### src/rtl/cmos_capture_if.sv
// DVP camera bus, pixel write stream and status flags of the cmos_capture stage.
interface cmos_capture_if;
  logic        cmos_vsyn;
  logic        cmos_href;
  logic [7:0]  cmos_data;
  logic        fifo_full;
  logic [15:0] pix_data;
  logic        pix_valid;
  logic        frame_start;
  logic        line_done;
  logic        frame_done;
  logic        line_err;
  logic        frame_err;
  logic        overflow;
  logic [1:0]  dbg_state;

  // pix_valid is a one-cycle write strobe with no backpressure: a pixel formed
  // while fifo_full is high is dropped on the spot and remembered in overflow.
  modport master (
    output cmos_vsyn, cmos_href, cmos_data, fifo_full,
    input  pix_data, pix_valid, frame_start, line_done, frame_done,
    input  line_err, frame_err, overflow, dbg_state
  );

  modport slave (
    input  cmos_vsyn, cmos_href, cmos_data, fifo_full,
    output pix_data, pix_valid, frame_start, line_done, frame_done,
    output line_err, frame_err, overflow, dbg_state
  );
endinterface

### src/rtl/cmos_capture.sv
// Samples the DVP bus, skips settling frames, pairs bytes into RGB565 pixels
// and checks line/frame geometry.
module cmos_capture #(
  parameter int H_ACTIVE    = 800,
  parameter int V_ACTIVE    = 480,
  parameter int SKIP_FRAMES = 2
) (
  input logic           cmos_pclk,
  input logic           rst_n,
  cmos_capture_if.slave cam
);
  typedef enum logic [1:0] {
    ST_IDLE   = 2'd0,
    ST_SKIP   = 2'd1,
    ST_ARM    = 2'd2,
    ST_ACTIVE = 2'd3
  } state_t;

  localparam logic [10:0] H_LIM   = 11'(H_ACTIVE);
  localparam logic [10:0] V_LIM   = 11'(V_ACTIVE);
  localparam logic [3:0]  SKIP_N  = 4'(SKIP_FRAMES);
  localparam logic [10:0] CNT_MAX = 11'd2047;

  // Assertion is immediate, release is retimed to the pixel clock.
  logic [1:0] rst_sync;
  logic       rst_core_n;

  always_ff @(posedge cmos_pclk or negedge rst_n) begin
    if (!rst_n) rst_sync <= 2'b00;
    else        rst_sync <= {rst_sync[0], 1'b1};
  end

  assign rst_core_n = rst_sync[1];

  logic       s1_vsyn;
  logic       s1_href;
  logic       s1_vsyn_d;
  logic       s1_href_d;
  logic [7:0] s1_data;
  logic       vs_fall;
  logic       vs_rise;
  logic       hr_fall;

  always_ff @(posedge cmos_pclk or negedge rst_core_n) begin
    if (!rst_core_n) begin
      s1_vsyn   <= 1'b0;
      s1_href   <= 1'b0;
      s1_data   <= 8'h00;
      s1_vsyn_d <= 1'b0;
      s1_href_d <= 1'b0;
    end else begin
      s1_vsyn   <= cam.cmos_vsyn;
      s1_href   <= cam.cmos_href;
      s1_data   <= cam.cmos_data;
      s1_vsyn_d <= s1_vsyn;
      s1_href_d <= s1_href;
    end
  end

  assign vs_fall = s1_vsyn_d & ~s1_vsyn;
  assign vs_rise = ~s1_vsyn_d & s1_vsyn;
  assign hr_fall = s1_href_d & ~s1_href;

  state_t      state;
  state_t      state_next;
  logic        frame_begin;
  logic        frame_end;
  logic [3:0]  skip_cnt;

  always_ff @(posedge cmos_pclk or negedge rst_core_n) begin
    if (!rst_core_n) state <= ST_IDLE;
    else             state <= state_next;
  end

  // IDLE waits for blanking so capture can never begin in the middle of a frame.
  always_comb begin
    state_next  = state;
    frame_begin = 1'b0;
    frame_end   = 1'b0;
    case (state)
      ST_IDLE:   if (s1_vsyn) state_next = ST_SKIP;
      ST_SKIP:   if (skip_cnt == SKIP_N) state_next = ST_ARM;
      ST_ARM: begin
        if (vs_fall) begin
          state_next  = ST_ACTIVE;
          frame_begin = 1'b1;
        end
      end
      ST_ACTIVE: begin
        if (vs_rise) begin
          state_next = ST_ARM;
          frame_end  = 1'b1;
        end
      end
      default:   state_next = ST_IDLE;
    endcase
  end

  logic        byte_sel;
  logic [7:0]  hi_byte;
  logic [10:0] pix_cnt;
  logic [10:0] line_cnt;
  logic [10:0] line_cnt_inc;
  logic [10:0] pix_cnt_inc;
  logic        in_line;
  logic        pix_form;
  logic        pix_ok;
  logic        line_end;

  assign in_line      = (state == ST_ACTIVE) & s1_href;
  assign pix_form     = in_line & byte_sel;
  assign line_end     = (state == ST_ACTIVE) & hr_fall;
  assign pix_ok       = (pix_cnt < H_LIM) & (line_cnt < V_LIM);
  assign line_cnt_inc = (line_cnt == CNT_MAX) ? line_cnt : line_cnt + 11'd1;
  assign pix_cnt_inc  = (pix_cnt == CNT_MAX) ? pix_cnt : pix_cnt + 11'd1;

  logic [15:0] pix_data_q;
  logic        pix_valid_q;
  logic        frame_start_q;
  logic        line_done_q;
  logic        frame_done_q;
  logic        line_err_q;
  logic        frame_err_q;
  logic        overflow_q;

  always_ff @(posedge cmos_pclk or negedge rst_core_n) begin
    if (!rst_core_n) begin
      skip_cnt      <= 4'd0;
      byte_sel      <= 1'b0;
      hi_byte       <= 8'h00;
      pix_cnt       <= 11'd0;
      line_cnt      <= 11'd0;
      pix_data_q    <= 16'h0000;
      pix_valid_q   <= 1'b0;
      frame_start_q <= 1'b0;
      line_done_q   <= 1'b0;
      frame_done_q  <= 1'b0;
      line_err_q    <= 1'b0;
      frame_err_q   <= 1'b0;
      overflow_q    <= 1'b0;
    end else begin
      frame_start_q <= frame_begin;
      frame_done_q  <= frame_end;
      line_done_q   <= line_end;
      pix_valid_q   <= 1'b0;

      if (state == ST_IDLE) begin
        skip_cnt <= 4'd0;
      end else if (state == ST_SKIP && vs_fall && skip_cnt != SKIP_N) begin
        skip_cnt <= skip_cnt + 4'd1;
      end

      byte_sel <= in_line ? ~byte_sel : 1'b0;
      if (in_line && !byte_sel) hi_byte <= s1_data;

      // Overflow only counts pixels that would otherwise have been written.
      if (pix_form) begin
        pix_cnt <= pix_cnt_inc;
        if (pix_ok && !cam.fifo_full) begin
          pix_data_q  <= {hi_byte, s1_data};
          pix_valid_q <= 1'b1;
        end else if (pix_ok) begin
          overflow_q <= 1'b1;
        end
      end

      if (line_end) begin
        line_cnt <= line_cnt_inc;
        pix_cnt  <= 11'd0;
        if (pix_cnt != H_LIM || byte_sel) line_err_q <= 1'b1;
      end

      // A line ending on the same edge as the frame still counts toward it.
      if (frame_end) begin
        frame_err_q <= ((line_end ? line_cnt_inc : line_cnt) != V_LIM);
        if (s1_href) line_err_q <= 1'b1;
      end

      if (frame_begin) begin
        line_err_q <= 1'b0;
        line_cnt   <= 11'd0;
        pix_cnt    <= 11'd0;
      end
    end
  end

  assign cam.pix_data    = pix_data_q;
  assign cam.pix_valid   = pix_valid_q;
  assign cam.frame_start = frame_start_q;
  assign cam.line_done   = line_done_q;
  assign cam.frame_done  = frame_done_q;
  assign cam.line_err    = line_err_q;
  assign cam.frame_err   = frame_err_q;
  assign cam.overflow    = overflow_q;
  assign cam.dbg_state   = state;
endmodule

### src/flat_wrapper.sv
// flat-port wrapper written by rule: the top's interface ports become plain ports
module cmos_capture_flat 
#(
  parameter int H_ACTIVE    = 800,
  parameter int V_ACTIVE    = 480,
  parameter int SKIP_FRAMES = 2
)
  (cmos_pclk, rst_n, cam_cmos_vsyn, cam_cmos_href, cam_cmos_data, cam_fifo_full, cam_pix_data, cam_pix_valid, cam_frame_start, cam_line_done, cam_frame_done, cam_line_err, cam_frame_err, cam_overflow, cam_dbg_state);
  cmos_capture_if cam_i ();
  input logic cmos_pclk;
  input logic rst_n;
  input wire logic [$bits(cam_i.cmos_vsyn)-1:0] cam_cmos_vsyn;
  input wire logic [$bits(cam_i.cmos_href)-1:0] cam_cmos_href;
  input wire logic [$bits(cam_i.cmos_data)-1:0] cam_cmos_data;
  input wire logic [$bits(cam_i.fifo_full)-1:0] cam_fifo_full;
  output wire logic [$bits(cam_i.pix_data)-1:0] cam_pix_data;
  output wire logic [$bits(cam_i.pix_valid)-1:0] cam_pix_valid;
  output wire logic [$bits(cam_i.frame_start)-1:0] cam_frame_start;
  output wire logic [$bits(cam_i.line_done)-1:0] cam_line_done;
  output wire logic [$bits(cam_i.frame_done)-1:0] cam_frame_done;
  output wire logic [$bits(cam_i.line_err)-1:0] cam_line_err;
  output wire logic [$bits(cam_i.frame_err)-1:0] cam_frame_err;
  output wire logic [$bits(cam_i.overflow)-1:0] cam_overflow;
  output wire logic [$bits(cam_i.dbg_state)-1:0] cam_dbg_state;
  assign cam_i.cmos_vsyn = cam_cmos_vsyn;
  assign cam_i.cmos_href = cam_cmos_href;
  assign cam_i.cmos_data = cam_cmos_data;
  assign cam_i.fifo_full = cam_fifo_full;
  assign cam_pix_data = cam_i.pix_data;
  assign cam_pix_valid = cam_i.pix_valid;
  assign cam_frame_start = cam_i.frame_start;
  assign cam_line_done = cam_i.line_done;
  assign cam_frame_done = cam_i.frame_done;
  assign cam_line_err = cam_i.line_err;
  assign cam_frame_err = cam_i.frame_err;
  assign cam_overflow = cam_i.overflow;
  assign cam_dbg_state = cam_i.dbg_state;
  cmos_capture #(.H_ACTIVE(H_ACTIVE), .V_ACTIVE(V_ACTIVE), .SKIP_FRAMES(SKIP_FRAMES)) u_core (.cmos_pclk(cmos_pclk), .rst_n(rst_n), .cam(cam_i));
endmodule
### config.mk
export PLATFORM = asap7
export DESIGN_NAME = cmos_capture_flat
export DESIGN_NICKNAME = d
export VERILOG_FILES = /design/src/rtl/cmos_capture_if.sv /design/src/rtl/cmos_capture.sv /design/src/flat_wrapper.sv
export SDC_FILE = /design/constraint.sdc
export NUM_CORES = 1
export LEC_CHECK = 0
export BUFFER_PORTS_ARGS = -buffer_cell BUFx4_ASAP7_75t_R
export CAP_MARGIN = 20
export CORE_ASPECT_RATIO = 0.6
export CORE_MARGIN = 0.75
export CORE_UTILIZATION = 65
export CORNER = TC
export CTS_BUF_LIST = BUFx4_ASAP7_75t_R BUFx8_ASAP7_75t_R
export DETAILED_ROUTE_END_ITERATION = 7
export HOLD_SLACK_MARGIN = 12.0
export PLACE_DENSITY_LB_ADDON = 0.12
export SLEW_MARGIN = 10
export SYNTH_ARGS = -nofsm -noshare
export SYNTH_HDL_FRONTEND = slang
export SYNTH_SLANG_ARGS = --single-unit
export TNS_END_PERCENT = 50
### constraint.sdc
# times in ps, capacitances in fF
create_clock -name cmos_pclk -period 834 [get_ports cmos_pclk]
set_clock_uncertainty 15 [all_clocks]
set_input_delay 166.8 -clock cmos_pclk [delete_from_list [all_inputs] [get_ports cmos_pclk]]
set_output_delay 166.8 -clock cmos_pclk [all_outputs]
set_load 1 [all_outputs]
# Yosys cells after proc, flatten, opt, wreduce, memory -nomap -nowiden
# Index checks and enable logic that the tools add are counted.
# classes
n_addsub	3
bitwise	12
magnitude_cmp	2
reduce_logical	14
n_eq_ne	14
mux	26
# ops
operator	n
11-bit 2-to-1 mux	7
11-bit by 1-bit adder with 11-bit output, second input constant	2
11-bit == test, second input constant	2
1-bit 2-to-1 mux	12
11-bit by 10-bit < comparator with 1-bit output, second input constant	1
11-bit by 9-bit < comparator with 1-bit output, second input constant	1
11-bit by 10-bit inequality test with 1-bit output, second input constant	1
11-bit by 9-bit inequality test with 1-bit output, second input constant	1
2-bit 2-to-1 mux	4
4-bit 2-to-1 mux	2
2-bit by 1-bit inequality test with 1-bit output, second input constant	4
2-bit case mux with 4 select lines	1
1-bit AND	7
1-bit inverter	5
4-bit by 1-bit adder with 4-bit output, second input constant	1
2-bit == test, second input constant	2
4-bit by 2-bit == test with 1-bit output, second input constant	1
1-bit logical AND	4
4-bit by 2-bit inequality test with 1-bit output, second input constant	1
2-bit AND reduction	2
4-bit AND reduction	1
3-bit by 1-bit inequality test with 1-bit output, second input constant	1
3-bit AND reduction	1
3-bit nonzero test	1
other kinds (5)	6
# word_totals
elab_cells	91
in_bits	13
output_inout_bits	25
reg_bits	74

# Depth between registers and ports, before layout
# Gate-level depths: netlist of run 1.
# depth
word_depth	7
depth_mapped	8
depth_no_buf	6

# Least setup slack after synthesis of run 1
# Ideal clock, no wire load.
# synth_path
kind	register to register
from	register u_core.pix_cnt[0]
to	register u_core.pix_cnt[2]
synth_period_minus_slack_ps	337.4
required_ps	800.2
arrival_time_ps	303.7
path_slack_ps	496.6
path_stages_with_launch	7
setup_time_ps	18.8
cell_sequence	DFFASRHQNx1 > OR5x1 > OR4x1 > OAI21x1 > OR3x2 > XOR2x1 > AND2x2
# synth_via
elab_chain_cells	5
elab_cells_between_ends	8
# synth_lines
item	line_no	source
from (decl)	cmos_capture.sv:101	logic [10:0] pix_cnt;
from (signal assigned)	cmos_capture.sv:158	pix_cnt <= pix_cnt_inc;
11-bit by 1-bit adder with 11-bit output	cmos_capture.sv:115	assign pix_cnt_inc = (pix_cnt == CNT_MAX) ? pix_cnt : pix_cnt + 11'd1;
11-bit 2-to-1 mux	cmos_capture.sv:115	
11-bit 2-to-1 mux	cmos_capture.sv:157	if (pix_form) begin
11-bit 2-to-1 mux	cmos_capture.sv:167	if (line_end) begin
11-bit 2-to-1 mux	cmos_capture.sv:179	if (frame_begin) begin
# Parallel ways exist; a longest one is shown, timed or not. The select of a mux whose other input is x is not followed.
# A chain may end at the register's enable or synchronous reset.

# Worst setup path after layout of run 1
# layout_path
from	register u_core.state[0] (netlist: u_core.cam.dbg_state[0])
to	output port cam_dbg_state[0]
# layout_lines
item	line_no	source
from (decl)	cmos_capture.sv:64	state_t state;
from (signal assigned)	cmos_capture.sv:72	else state <= state_next;
to (decl)	flat_wrapper.sv:24	output wire logic [$bits(cam_i.dbg_state)-1:0] cam_dbg_state;
# No word-level cell between the ends.

==> out/results.txt, run 1 <==
status -> complete, no violations
ys async rst share -> 100%
gr usage total -> 10.3%
min Tclk post-route -> 392 ps
# diodes -> 0
gr ovfl total -> 0
relative slew slack -> 40.1%
CTS Hold Bufs -> 0
crit path capture type -> output pin
clock share of power -> 21.4%
number of global-route vias before repair -> 2827
mapped cell area -> 48.5 um^2
Max IR drop VDD -> 3.00 mV
Clock Sinks -> 74
CTS max path bufs -> 2
slew of the pin with the lowest slew margin -> 192 ps
placed cell area -> 56.3 um^2
Die Y-Extent -> 8.19 um
Syn-to-layout area delta -> 19.3%
clk slew on worst S/H paths -> 21 ps
XOR/XNOR Fraction of Synth Area -> 2.71%
Worst R2R Start -> u_core.cam.dbg_state[0]
MaxCap Viol Count -> 0
Slew Viols, Final -> 0
port bufs -> 37
synthesized area per cell -> 0.162 um^2
fmax -> 2550 MHz
DRT Pass-1 Iters -> 4
setup TNS -> 0 ps
Detail Route Antenna Nets -> 0
first-pass GRT wire length -> 1340 um
1st-iter DRT viols -> 41
core outline area -> 72.1 um^2
unrepaired setup endpoints after global routing -> no
register area share after synthesis -> 57.9%
total wire length -> 790 um
CTS tree -> built
Layout Nets -> 426
crit path kind -> reg -> out
#FFs+latches synth -> 74
row count -> 24
hold-critical path depth -> 1
Die ar. -> 104 um^2
die width -> 12.6 um
Placement Setup Slack -> 474 ps
largest net degree at the start of global routing -> 59
Int Power -> 0.208 mW
number of hold violations in the final report -> 0
CTS Buf Count -> 9
startpoint types -> register
CTS resizes -> 0
Switching Fraction -> 31.3%
adder-cell share of the synthesized area -> 0.271%
Comb pwr share -> 32.4%
Setup Buffers After CTS -> 0
hold crit path type -> reg -> reg
average wire per standard cell -> 1.70 um
Tot Pwr -> 0.303 mW
post-synthesis cell count -> 299
Switching Power -> 0.0947 mW
share of cells above drive strength 1 -> 27.6%
routed length on M2 -> 306 um
simple-gate share of the synthesized area -> 21.7%
fin crit share -> 47.0%
Initial Util -> 67.3%
YS warnings -> 1
critical path arrival -> 210 ps
DR vias -> 3108
endpoints failing setup -> 0
Reg2Reg Capture Point -> u_core.cam.frame_err
Power Density -> 5240 nW/um^2
DR vias/cell -> 6.68
wire length on M4 -> 104 um
DRC errors left -> 0
hold endpoint -> u_core.rst_sync[1]
complex-gate fraction of the synthesized area -> 12.0%
Reg power frac -> 46.2%
Final GP Congestion -> 0.544
HPWL after DPL -> 583 um
Reg2Reg Setup Slack -> 470 ps
largest family of logic cells by synthesized area -> simple AND/OR/NAND/NOR gates
M3 wire len -> 359 um
Ports -> 38
Data required, critical path -> 652 ps
hold wc startpoint -> u_core.rst_sync[0]
Netlist cell types -> 30
Leak -> 38.7 nW
final worst setup slack -> 442 ps
latest clock arrival within the worst-skew pair -> 63 ps
crit-path max FO -> 7
cells on worst reg2reg path -> 6
htree depth -> 3
root buf cell -> BUFx4
top_reg_cell synth -> DFFASRHQNx1
post-route cell area -> 57.8 um^2
==> per-layer routing <==
layer / vias to the layer above / part of all wire (%) / global-route usage, %
M1: 1136 / - / -
M2: 1699 / 39 / 25.8
M3: 242 / 45 / 17.9
M4: 31 / 13 / 5.16
M5: 0 / 2.4 / 2.49
M6: 0 / 0 / 0
M7: - / 0 / 0
==> worst max-delay path, cell delays in order, from the launching register on <==
cell and delay, ps:
DFFASRHQNx1 85, INVx1 30, BUFx4 32
==> cell families (layout without fill, tap and decap cells) <==
| family | after synthesis | in the layout |
|---|---|---|
| fa+ha+maj | 1 | 1 |
| flops | 74 | 74 |
| simple gates | 112 | 112 |
| xor+xnor | 8 | 8 |
| buf+inv | 51 | 95 |
| compound gates | 52 | 52 |
| other cells | 1 | 75 |
==> cell usage after synthesis (all sizes together), types with 3 or more instances <==
master	count	area, um^2
AND3	11	0.962
OR5	6	0.700
AND4	5	0.525
AOI21	9	1.05
NAND2	27	2.36
AND2	18	1.57
DFFASRHQN	74	28.1
NOR2	8	0.700
OA21	23	2.35
OR4	10	1.02
OA211	3	0.350
INV	41	1.79
OR3	18	1.59
OAI21	13	1.52
XOR2	6	0.991
BUF	10	0.816
OR2	5	0.437
==> power by group through the flow <==
| stage | clock network (mW) | registers, mW | logic [mW] |
|---|---|---|---|
| after floorplan | 0 | 0.139 | 0.0680 |
| after global placement | 0 | 0.142 | 0.0972 |
| after detailed placement | 0 | 0.142 | 0.0984 |
| after CTS | 0.0656 | 0.140 | 0.0988 |
| after global routing | 0.0692 | 0.141 | 0.104 |
| final | 0.0647 | 0.140 | 0.0982 |
==> registers in the layout, summed over array words and instances (netlist names) <==
name                    cells
u_core.line_cnt            11
u_core.cam.frame_err        1
u_core.cam.frame_done       1
u_core.cam.line_done        1
u_core.s1_vsyn_d            1
u_core.s1_href_d            1
u_core.skip_cnt             4
u_core.byte_sel             1
u_core.cam.pix_valid        1
u_core.cam.line_err         1
u_core.cam.overflow         1
u_core.hi_byte              8
u_core.rst_sync             2
u_core.cam.frame_start      1
u_core.s1_data              8
u_core.cam.pix_data        16
u_core.pix_cnt             11
u_core.s1_href              1
u_core.cam.dbg_state        2
u_core.s1_vsyn              1
==> placed cells by master (no fill, tap or decap), types with 3 or more instances in the layout <==
cell type    instances
NAND2x1             27
OR4x1               10
XOR2x2               4
AND4x1               4
OA21x2              23
AND3x1              11
TIEHIx1             75
DFFASRHQNx1         74
OR5x1                6
OR2x2                5
OR3x1               17
INVx1               40
BUFx4               49
NOR2x1               8
OAI21x1             13
OA211x2              3
AOI21x1              9
AND2x2              18
==> worst max path at each step <==
| stage | startpoint | end | slack [ps] | cells after the start |
|---|---|---|---|---|
| 2_1_floorplan | u_core.pix_cnt[0] | u_core.pix_cnt[2] | 497 | 6 |
| 3_3_place_gp | u_core.cam.dbg_state[0] | u_core.cam.frame_err | 478 | 6 |
| 3_5_place_dp | u_core.cam.dbg_state[0] | u_core.cam.frame_err | 474 | 6 |
| 6_report | u_core.cam.dbg_state[0] | cam_dbg_state[0] | 442 | 2 |
| 5_1_grt | u_core.cam.dbg_state[0] | cam_dbg_state[0] | 433 | 2 |
| 4_1_cts | u_core.cam.dbg_state[0] | cam_dbg_state[0] | 442 | 2 |
==> through the flow <==
step                hold WS [ps]  std cells  utilization, %
floorplan                   31.6        373               -
global placement            32.2        450            78.1
detailed placement          32.9        450            78.1
CTS                         32.5        465            80.2
global route                35.1        465            80.2
finish                      32.5        465            80.2
==> final cells by class <==
type,instances,area (um^2)
Fill cell,339,14.3
Tap cell,48,1.40
Clock buffer,13,1.40
Multi-Input combinational cell,173,17.8
Clock inverter,2,0.160
Sequential cell,74,28.1
Timing Repair Buffer,39,3.95
Inverter,41,1.81
Tie cell,75,3.28
No activity file was read; power rests on OpenSTA's default activity.
==> run 2, diff against run 1 <==
--- a/config.mk
+++ b/config.mk
@@ -9,7 +9,7 @@
 export CAP_MARGIN = 20
 export CORE_ASPECT_RATIO = 0.6
 export CORE_MARGIN = 0.75
-export CORE_UTILIZATION = 65
+export CORE_UTILIZATION = 61
 export CORNER = TC
 export CTS_BUF_LIST = BUFx4_ASAP7_75t_R BUFx8_ASAP7_75t_R
 export DETAILED_ROUTE_END_ITERATION = 7
==> constraint.sdc (replaced) <==
# times in ps, capacitances in fF
create_clock -name cmos_pclk -period 370 [get_ports cmos_pclk]
set_clock_uncertainty 15 [all_clocks]
set_input_delay 74 -clock cmos_pclk [delete_from_list [all_inputs] [get_ports cmos_pclk]]
set_output_delay 74 -clock cmos_pclk [all_outputs]
set_load 1 [all_outputs]
==> out/results.txt, run 2 (synthesis results as in run 1) <==
status -> complete, no violations
CP Buf/Inv Count -> 0 (-2)
fill count -> 368 (+8.6%)
HPWL after DPL -> 578 um (-0.89%)
Multi-input gate area -> 17.8 um^2 (unchanged)
Initial Util -> 62.4% (-4.8 points)
CTS Buf Count -> 9 (unchanged)
total wire length -> 799 um (+1.1%)
commonest cells after routing, fill and taps aside -> TIEHIx1, DFFASRHQNx1, BUFx4
M3 wire len -> 351 um (-2.2%)
Switching Power -> 0.221 mW (+130%)
Reg power frac -> 43.7% (-2.5 points)
Comb pwr share -> 35.1% (+2.7 points)
clk slew on worst S/H paths -> 25 ps (+3 ps)
Final Instance Count excl. Fillers -> 490 (+5.4%)
MaxCap Viol Count -> 0 (unchanged)
Reg2Reg Setup Slack -> 19 ps (-452 ps)
first-pass GRT wire length -> 1330 um (-0.67%)
most common cell after layout, fill and taps aside -> TIEHIx1
Slew Viols, Final -> 0 (unchanged)
fmax -> 2850 MHz
CP top delay family -> simple AND/OR/NAND/NOR gates
setup TNS -> 0 ps (unchanged)
gr ovfl total -> 0 (unchanged)
post-route cell area -> 59.9 um^2 (+3.5%)
worst setup path endpoint -> u_core.pix_cnt[8]
startpoint types -> register
Syn-to-layout area delta -> 23.5%
crit path capture type -> register
critical path arrival -> 382 ps (+172 ps)
hold crit path type -> in -> reg
die width -> 13.0 um (+2.8%)
Data required, critical path -> 401 ps (-251 ps)
DR vias -> 3184 (+2.4%)
critical path depth -> 6 (+4)
DRC errors left -> 0 (unchanged)
CTS resizes -> 0 (unchanged)
number of flip-flops in the largest register -> 16 (unchanged)
placed cell area -> 57.4 um^2 (+2.0%)
Max IR drop VDD -> 3.34 mV (+11%)
fin crit share -> 95.0%
1st-iter DRT viols -> 90 (+120%)
CTS tree -> built
# diodes -> 0 (unchanged)
latest clock arrival within the worst-skew pair -> 64 ps (about the same)
DR vias/cell -> 6.50 (-2.8%)
endpoints failing setup -> 0 (unchanged)
CTS max path bufs -> 2 (unchanged)
Layout Nets -> 449 (+5.4%)
share of cells above drive strength 1 -> 31.4% (+3.8 points)
Crit path largest cell delay -> 75 ps (-10 ps)
final worst setup slack -> 18.6 ps (-423 ps)
Switching Fraction -> 31.6% (+0.37 points)
Detail Route Antenna Nets -> 0 (unchanged)
Power Density -> 11700 nW/um^2 (+120%)
Final GP Congestion -> 0.545 (+0.11%)
core outline area -> 77.6 um^2 (+7.7%)
Clock Sinks -> 74 (unchanged)
CP Launch Point -> u_core.pix_cnt[3]
row count -> 25 (+4.2%)
critical path's slowest cell -> DFFASRHQNx1
unrepaired setup endpoints after global routing -> no
cells on worst reg2reg path -> 6 (unchanged)
gr usage total -> 9.95% (-0.37 points)
port bufs -> 37 (unchanged)
register area -> 28.1 um^2 (unchanged)
Leak -> 41.6 nW (+7.6%)
crit-path max FO -> 10 (+3)
htree depth -> 3 (unchanged)
Reg2Reg Capture Point -> u_core.pix_cnt[8]
clock share of power -> 21.3% (about the same)
root buf cell -> BUFx4
critical-path cell list -> OR5x1 -> OR4x1 -> OAI21x1 -> OR3x1 -> XOR2x1 -> AND2x2
number of global-route vias before repair -> 2846 (+0.67%)
Placement Setup Slack -> 27.7 ps (-447 ps)
Setup Buffers After CTS -> 0 (unchanged)
Worst R2R Start -> u_core.pix_cnt[3]
relative slew slack -> 48.0% (+8.0 points)
largest net degree at the start of global routing -> 39 (-34%)
average wire per standard cell -> 1.63 um (-4.0%)
crit path kind -> reg -> reg
wire length on M4 -> 101 um (-2.9%)
Die Y-Extent -> 8.41 um (+2.6%)
placed insts -> 463 (+2.9%)
min Tclk post-route -> 351 ps
Int Power -> 0.478 mW (+130%)
slew of the pin with the lowest slew margin -> 166 ps (-25.5 ps)
number of hold violations in the final report -> 0 (unchanged)
Die ar. -> 109 um^2 (+5.6%)
Ports -> 38 (unchanged)
Tot Pwr -> 0.699 mW (+130%)
CTS Hold Bufs -> 12 (+12)
DRT Pass-1 Iters -> 3 (-1)
routed length on M2 -> 320 um (+4.6%)
==> run 2: cell types whose count changed in the layout (fill, tap and decap cells not counted) <==
cell	change
BUFx2	+12
BUFx3	+9
BUFx4	-3
BUFx6f	+2
BUFx8	+1
INVx2	-1
INVx3	+3
==> run 2: through the flow <==
step           hold slack [ps]  utilization, %
2_1_floorplan             31.6               -
3_3_place_gp              32.4            73.9
3_5_place_dp              33.5            73.9
4_1_cts                   16.8            77.1
5_1_grt                   12.6            77.1
6_report                  17.2            77.1
==> run 2: how the worst min path moves through the flow <==
stage / startpoint / cells past startpoint / slack [ps] / endpoint
3_3_place_gp: u_core.rst_sync[0] / 1 / 32 / u_core.rst_sync[1]
6_report: cam_cmos_data[0] / 2 / 17 / u_core.s1_data[0]
5_1_grt: cam_cmos_data[6] / 2 / 13 / u_core.s1_data[6]
4_1_cts: cam_cmos_data[0] / 2 / 17 / u_core.s1_data[0]
3_5_place_dp: u_core.rst_sync[0] / 1 / 33 / u_core.rst_sync[1]
2_1_floorplan: u_core.rst_sync[0] / 1 / 32 / u_core.rst_sync[1]
==> run 2: final cells by class <==
| class | count | area share [%] |
|---|---|---|
| Inverter | 41 | 3.02 |
| Sequential cell | 74 | 46.9 |
| Tie cell | 75 | 5.48 |
| Timing Repair Buffer | 62 | 9.86 |
| Clock buffer | 11 | 2.12 |
| Tap cell | 50 | 2.44 |
| Multi-Input combinational cell | 173 | 29.7 |
| Clock inverter | 4 | 0.536 |
==> run 2: metal layers <==
layer / track usage, % / part of all wire, %
M4: 3.93 / 13
M7: 0 / 0
M5: 3.56 / 3.3
M2: 26.0 / 40
M6: 0 / 0
M3: 16.3 / 44
==> run 2: power groups by stage <==
| stage | registers [mW] | logic (mW) | clock network [mW] |
|---|---|---|---|
| floorplan | 0.313 | 0.153 | 0 |
| global placement | 0.310 | 0.241 | 0 |
| detailed placement | 0.312 | 0.242 | 0 |
| CTS | 0.306 | 0.246 | 0.150 |
| global route | 0.308 | 0.259 | 0.159 |
| finish | 0.305 | 0.245 | 0.149 |
==> run 3, diff against run 2 <==
--- a/config.mk
+++ b/config.mk
@@ -7,9 +7,11 @@
 export LEC_CHECK = 0
 export BUFFER_PORTS_ARGS = -buffer_cell BUFx4_ASAP7_75t_R
 export CAP_MARGIN = 20
+export CELL_PAD_IN_SITES_DETAIL_PLACEMENT = 0
+export CELL_PAD_IN_SITES_GLOBAL_PLACEMENT = 1
 export CORE_ASPECT_RATIO = 0.6
 export CORE_MARGIN = 0.75
-export CORE_UTILIZATION = 61
+export CORE_UTILIZATION = 50
 export CORNER = TC
 export CTS_BUF_LIST = BUFx4_ASAP7_75t_R BUFx8_ASAP7_75t_R
 export DETAILED_ROUTE_END_ITERATION = 7
==> out/results.txt, run 3 (synthesis results as in run 1) <==
Die ar. -> 130 um^2 (+19%)
total wire length -> 793 um (-0.75%)
Detail Route Antenna Nets -> 0 (unchanged)
crit path kind -> reg -> reg
min Tclk post-route -> 357 ps (+5.96 ps)
htree depth -> 3 (unchanged)
relative slew slack -> 65.9% (+18 points)
core outline area -> 95.9 um^2 (+24%)
setup TNS -> 0 ps (unchanged)
most common cell after layout, fill and taps aside -> TIEHIx1
critical path arrival -> 387 ps (+5 ps)
largest net degree at the start of global routing -> 50 (+28%)
port bufs -> 37 (unchanged)
clk slew on worst S/H paths -> 22 ps (-2 ps)
Layout Nets -> 447 (-0.45%)
average wire per standard cell -> 1.60 um (-1.8%)
Reg2Reg Setup Slack -> 13 ps (-6 ps)
Ports -> 38 (unchanged)
first-pass GRT wire length -> 1320 um (-1.1%)
Switching Fraction -> 30.4% (-1.3 points)
number of global-route vias before repair -> 2789 (-2.0%)
endpoints failing setup -> 0 (unchanged)
gr usage total -> 8.17% (-1.8 points)
Die Y-Extent -> 9.13 um (+8.6%)
Comb pwr share -> 34.3% (-0.8 points)
fin crit share -> 96.6% (+1.6 points)
1st-iter DRT viols -> 68 (-24%)
Power Density -> 11700 nW/um^2 (+0.58%)
Tot Pwr -> 0.705 mW (+0.87%)
clock share of power -> 22.4% (+1.1 points)
HPWL after DPL -> 581 um (+0.59%)
Data required, critical path -> 400 ps (about the same)
Int Power -> 0.491 mW (+2.7%)
MaxCap Viol Count -> 0 (unchanged)
crit-path max FO -> 11 (+1)
number of hold violations in the final report -> 0 (unchanged)
latest clock arrival within the worst-skew pair -> 62 ps (-2 ps)
hold crit path type -> in -> reg
share of cells above drive strength 1 -> 31.2% (-0.16 points)
Leak -> 41.6 nW (about the same)
Syn-to-layout area delta -> 23.9%
crit path capture type -> register
CTS tree -> built
CTS max path bufs -> 2 (unchanged)
CTS Hold Bufs -> 12 (unchanged)
status -> complete, no violations
Switching Power -> 0.214 mW (-3.2%)
slew of the pin with the lowest slew margin -> 109 ps (-57.2 ps)
Setup Buffers After CTS -> 0 (unchanged)
DR vias -> 3072 (-3.5%)
number of flip-flops in the largest register -> 16 (unchanged)
DR vias/cell -> 6.21 (-4.5%)
Slew Viols, Final -> 0 (unchanged)
# diodes -> 0 (unchanged)
Reg power frac -> 43.2% (-0.5 points)
Final GP Congestion -> 0.555 (+1.9%)
row count -> 28 (+12%)
root buf cell -> BUFx4
DRC errors left -> 0 (unchanged)
Clock Sinks -> 74 (unchanged)
fmax -> 2800 MHz (-1.7%)
commonest cells after routing, fill and taps aside -> TIEHIx1, DFFASRHQNx1, BUFx4
die width -> 14.2 um (+9.3%)
CTS Buf Count -> 9 (unchanged)
startpoint types -> register
DRT Pass-1 Iters -> 3 (unchanged)
unrepaired setup endpoints after global routing -> no
gr ovfl total -> 0 (unchanged)
Max IR drop VDD -> 2.76 mV (-17%)
CTS resizes -> 0 (unchanged)
Initial Util -> 50.5% (-12 points)
==> run 3: critical path, cell delays in order (launching register included) <==
cell and delay (ps):
DFFASRHQNx1 75, OR3x1 39, OR5x1 88, OR3x1 53, OAI21x1 20, OR5x1 27
OA22x2 21
==> run 3: power by group through the flow <==
stage / logic [mW] / registers [mW] / clock network [mW]
after floorplan: 0.153 / 0.313 / 0
after global placement: 0.240 / 0.311 / 0
after detailed placement: 0.241 / 0.312 / 0
after CTS: 0.244 / 0.306 / 0.161
after global routing: 0.257 / 0.309 / 0.169
final: 0.242 / 0.305 / 0.158
==> run 3: stage by stage <==
step | setup WS [ps] | utilization, % | instance area (um^2) | hold slack (ps) | std cells
after floorplan | 32.6 | - | 51.7 | 31.6 | 373
after global placement | 24.8 | 59.8 | 57.4 | 32.9 | 467
after detailed placement | 19.3 | 59.8 | 57.4 | 34.0 | 467
after CTS | 15.4 | 62.6 | 60.0 | 17.5 | 495
after global routing | 5.76 | 62.6 | 60.0 | 13.7 | 495
final | 12.7 | 62.6 | 60.0 | 19.7 | 495
==> run 3: layout make-up <==
cell class	count	area (um^2)
Clock inverter	2	0.117
Tie cell	75	3.28
Sequential cell	74	28.1
Fill cell	498	35.9
Timing Repair Buffer	60	5.73
Multi-Input combinational cell	173	17.8
Inverter	41	1.81
Clock buffer	14	1.65
Tap cell	56	1.63
==> run 3: path summary, 6_finish.rpt <==
check | startpoint | end | cells past startpoint
worst min register to register | u_core.rst_sync[0] | u_core.rst_sync[1] | 1
worst max register to register | u_core.line_cnt[1] | u_core.cam.frame_err | 6
max in group asynchronous | u_core.rst_sync[1] | u_core.cam.pix_data[8] | 2
worst min-delay path | cam_cmos_data[2] | u_core.s1_data[2] | 2
worst max-delay path | u_core.line_cnt[1] | u_core.cam.frame_err | 6
min in group asynchronous | rst_n | u_core.rst_sync[1] | 3
==> run 3: per-layer routing <==
metal  vias up  wire [um]  GRT usage (%)
M3         150        351           13.6
M5           0         25           2.87
M6           0          0              0
M4          35         77           3.32
M7           -          0              0
M2        1708        339           21.1
M1        1179          -              -
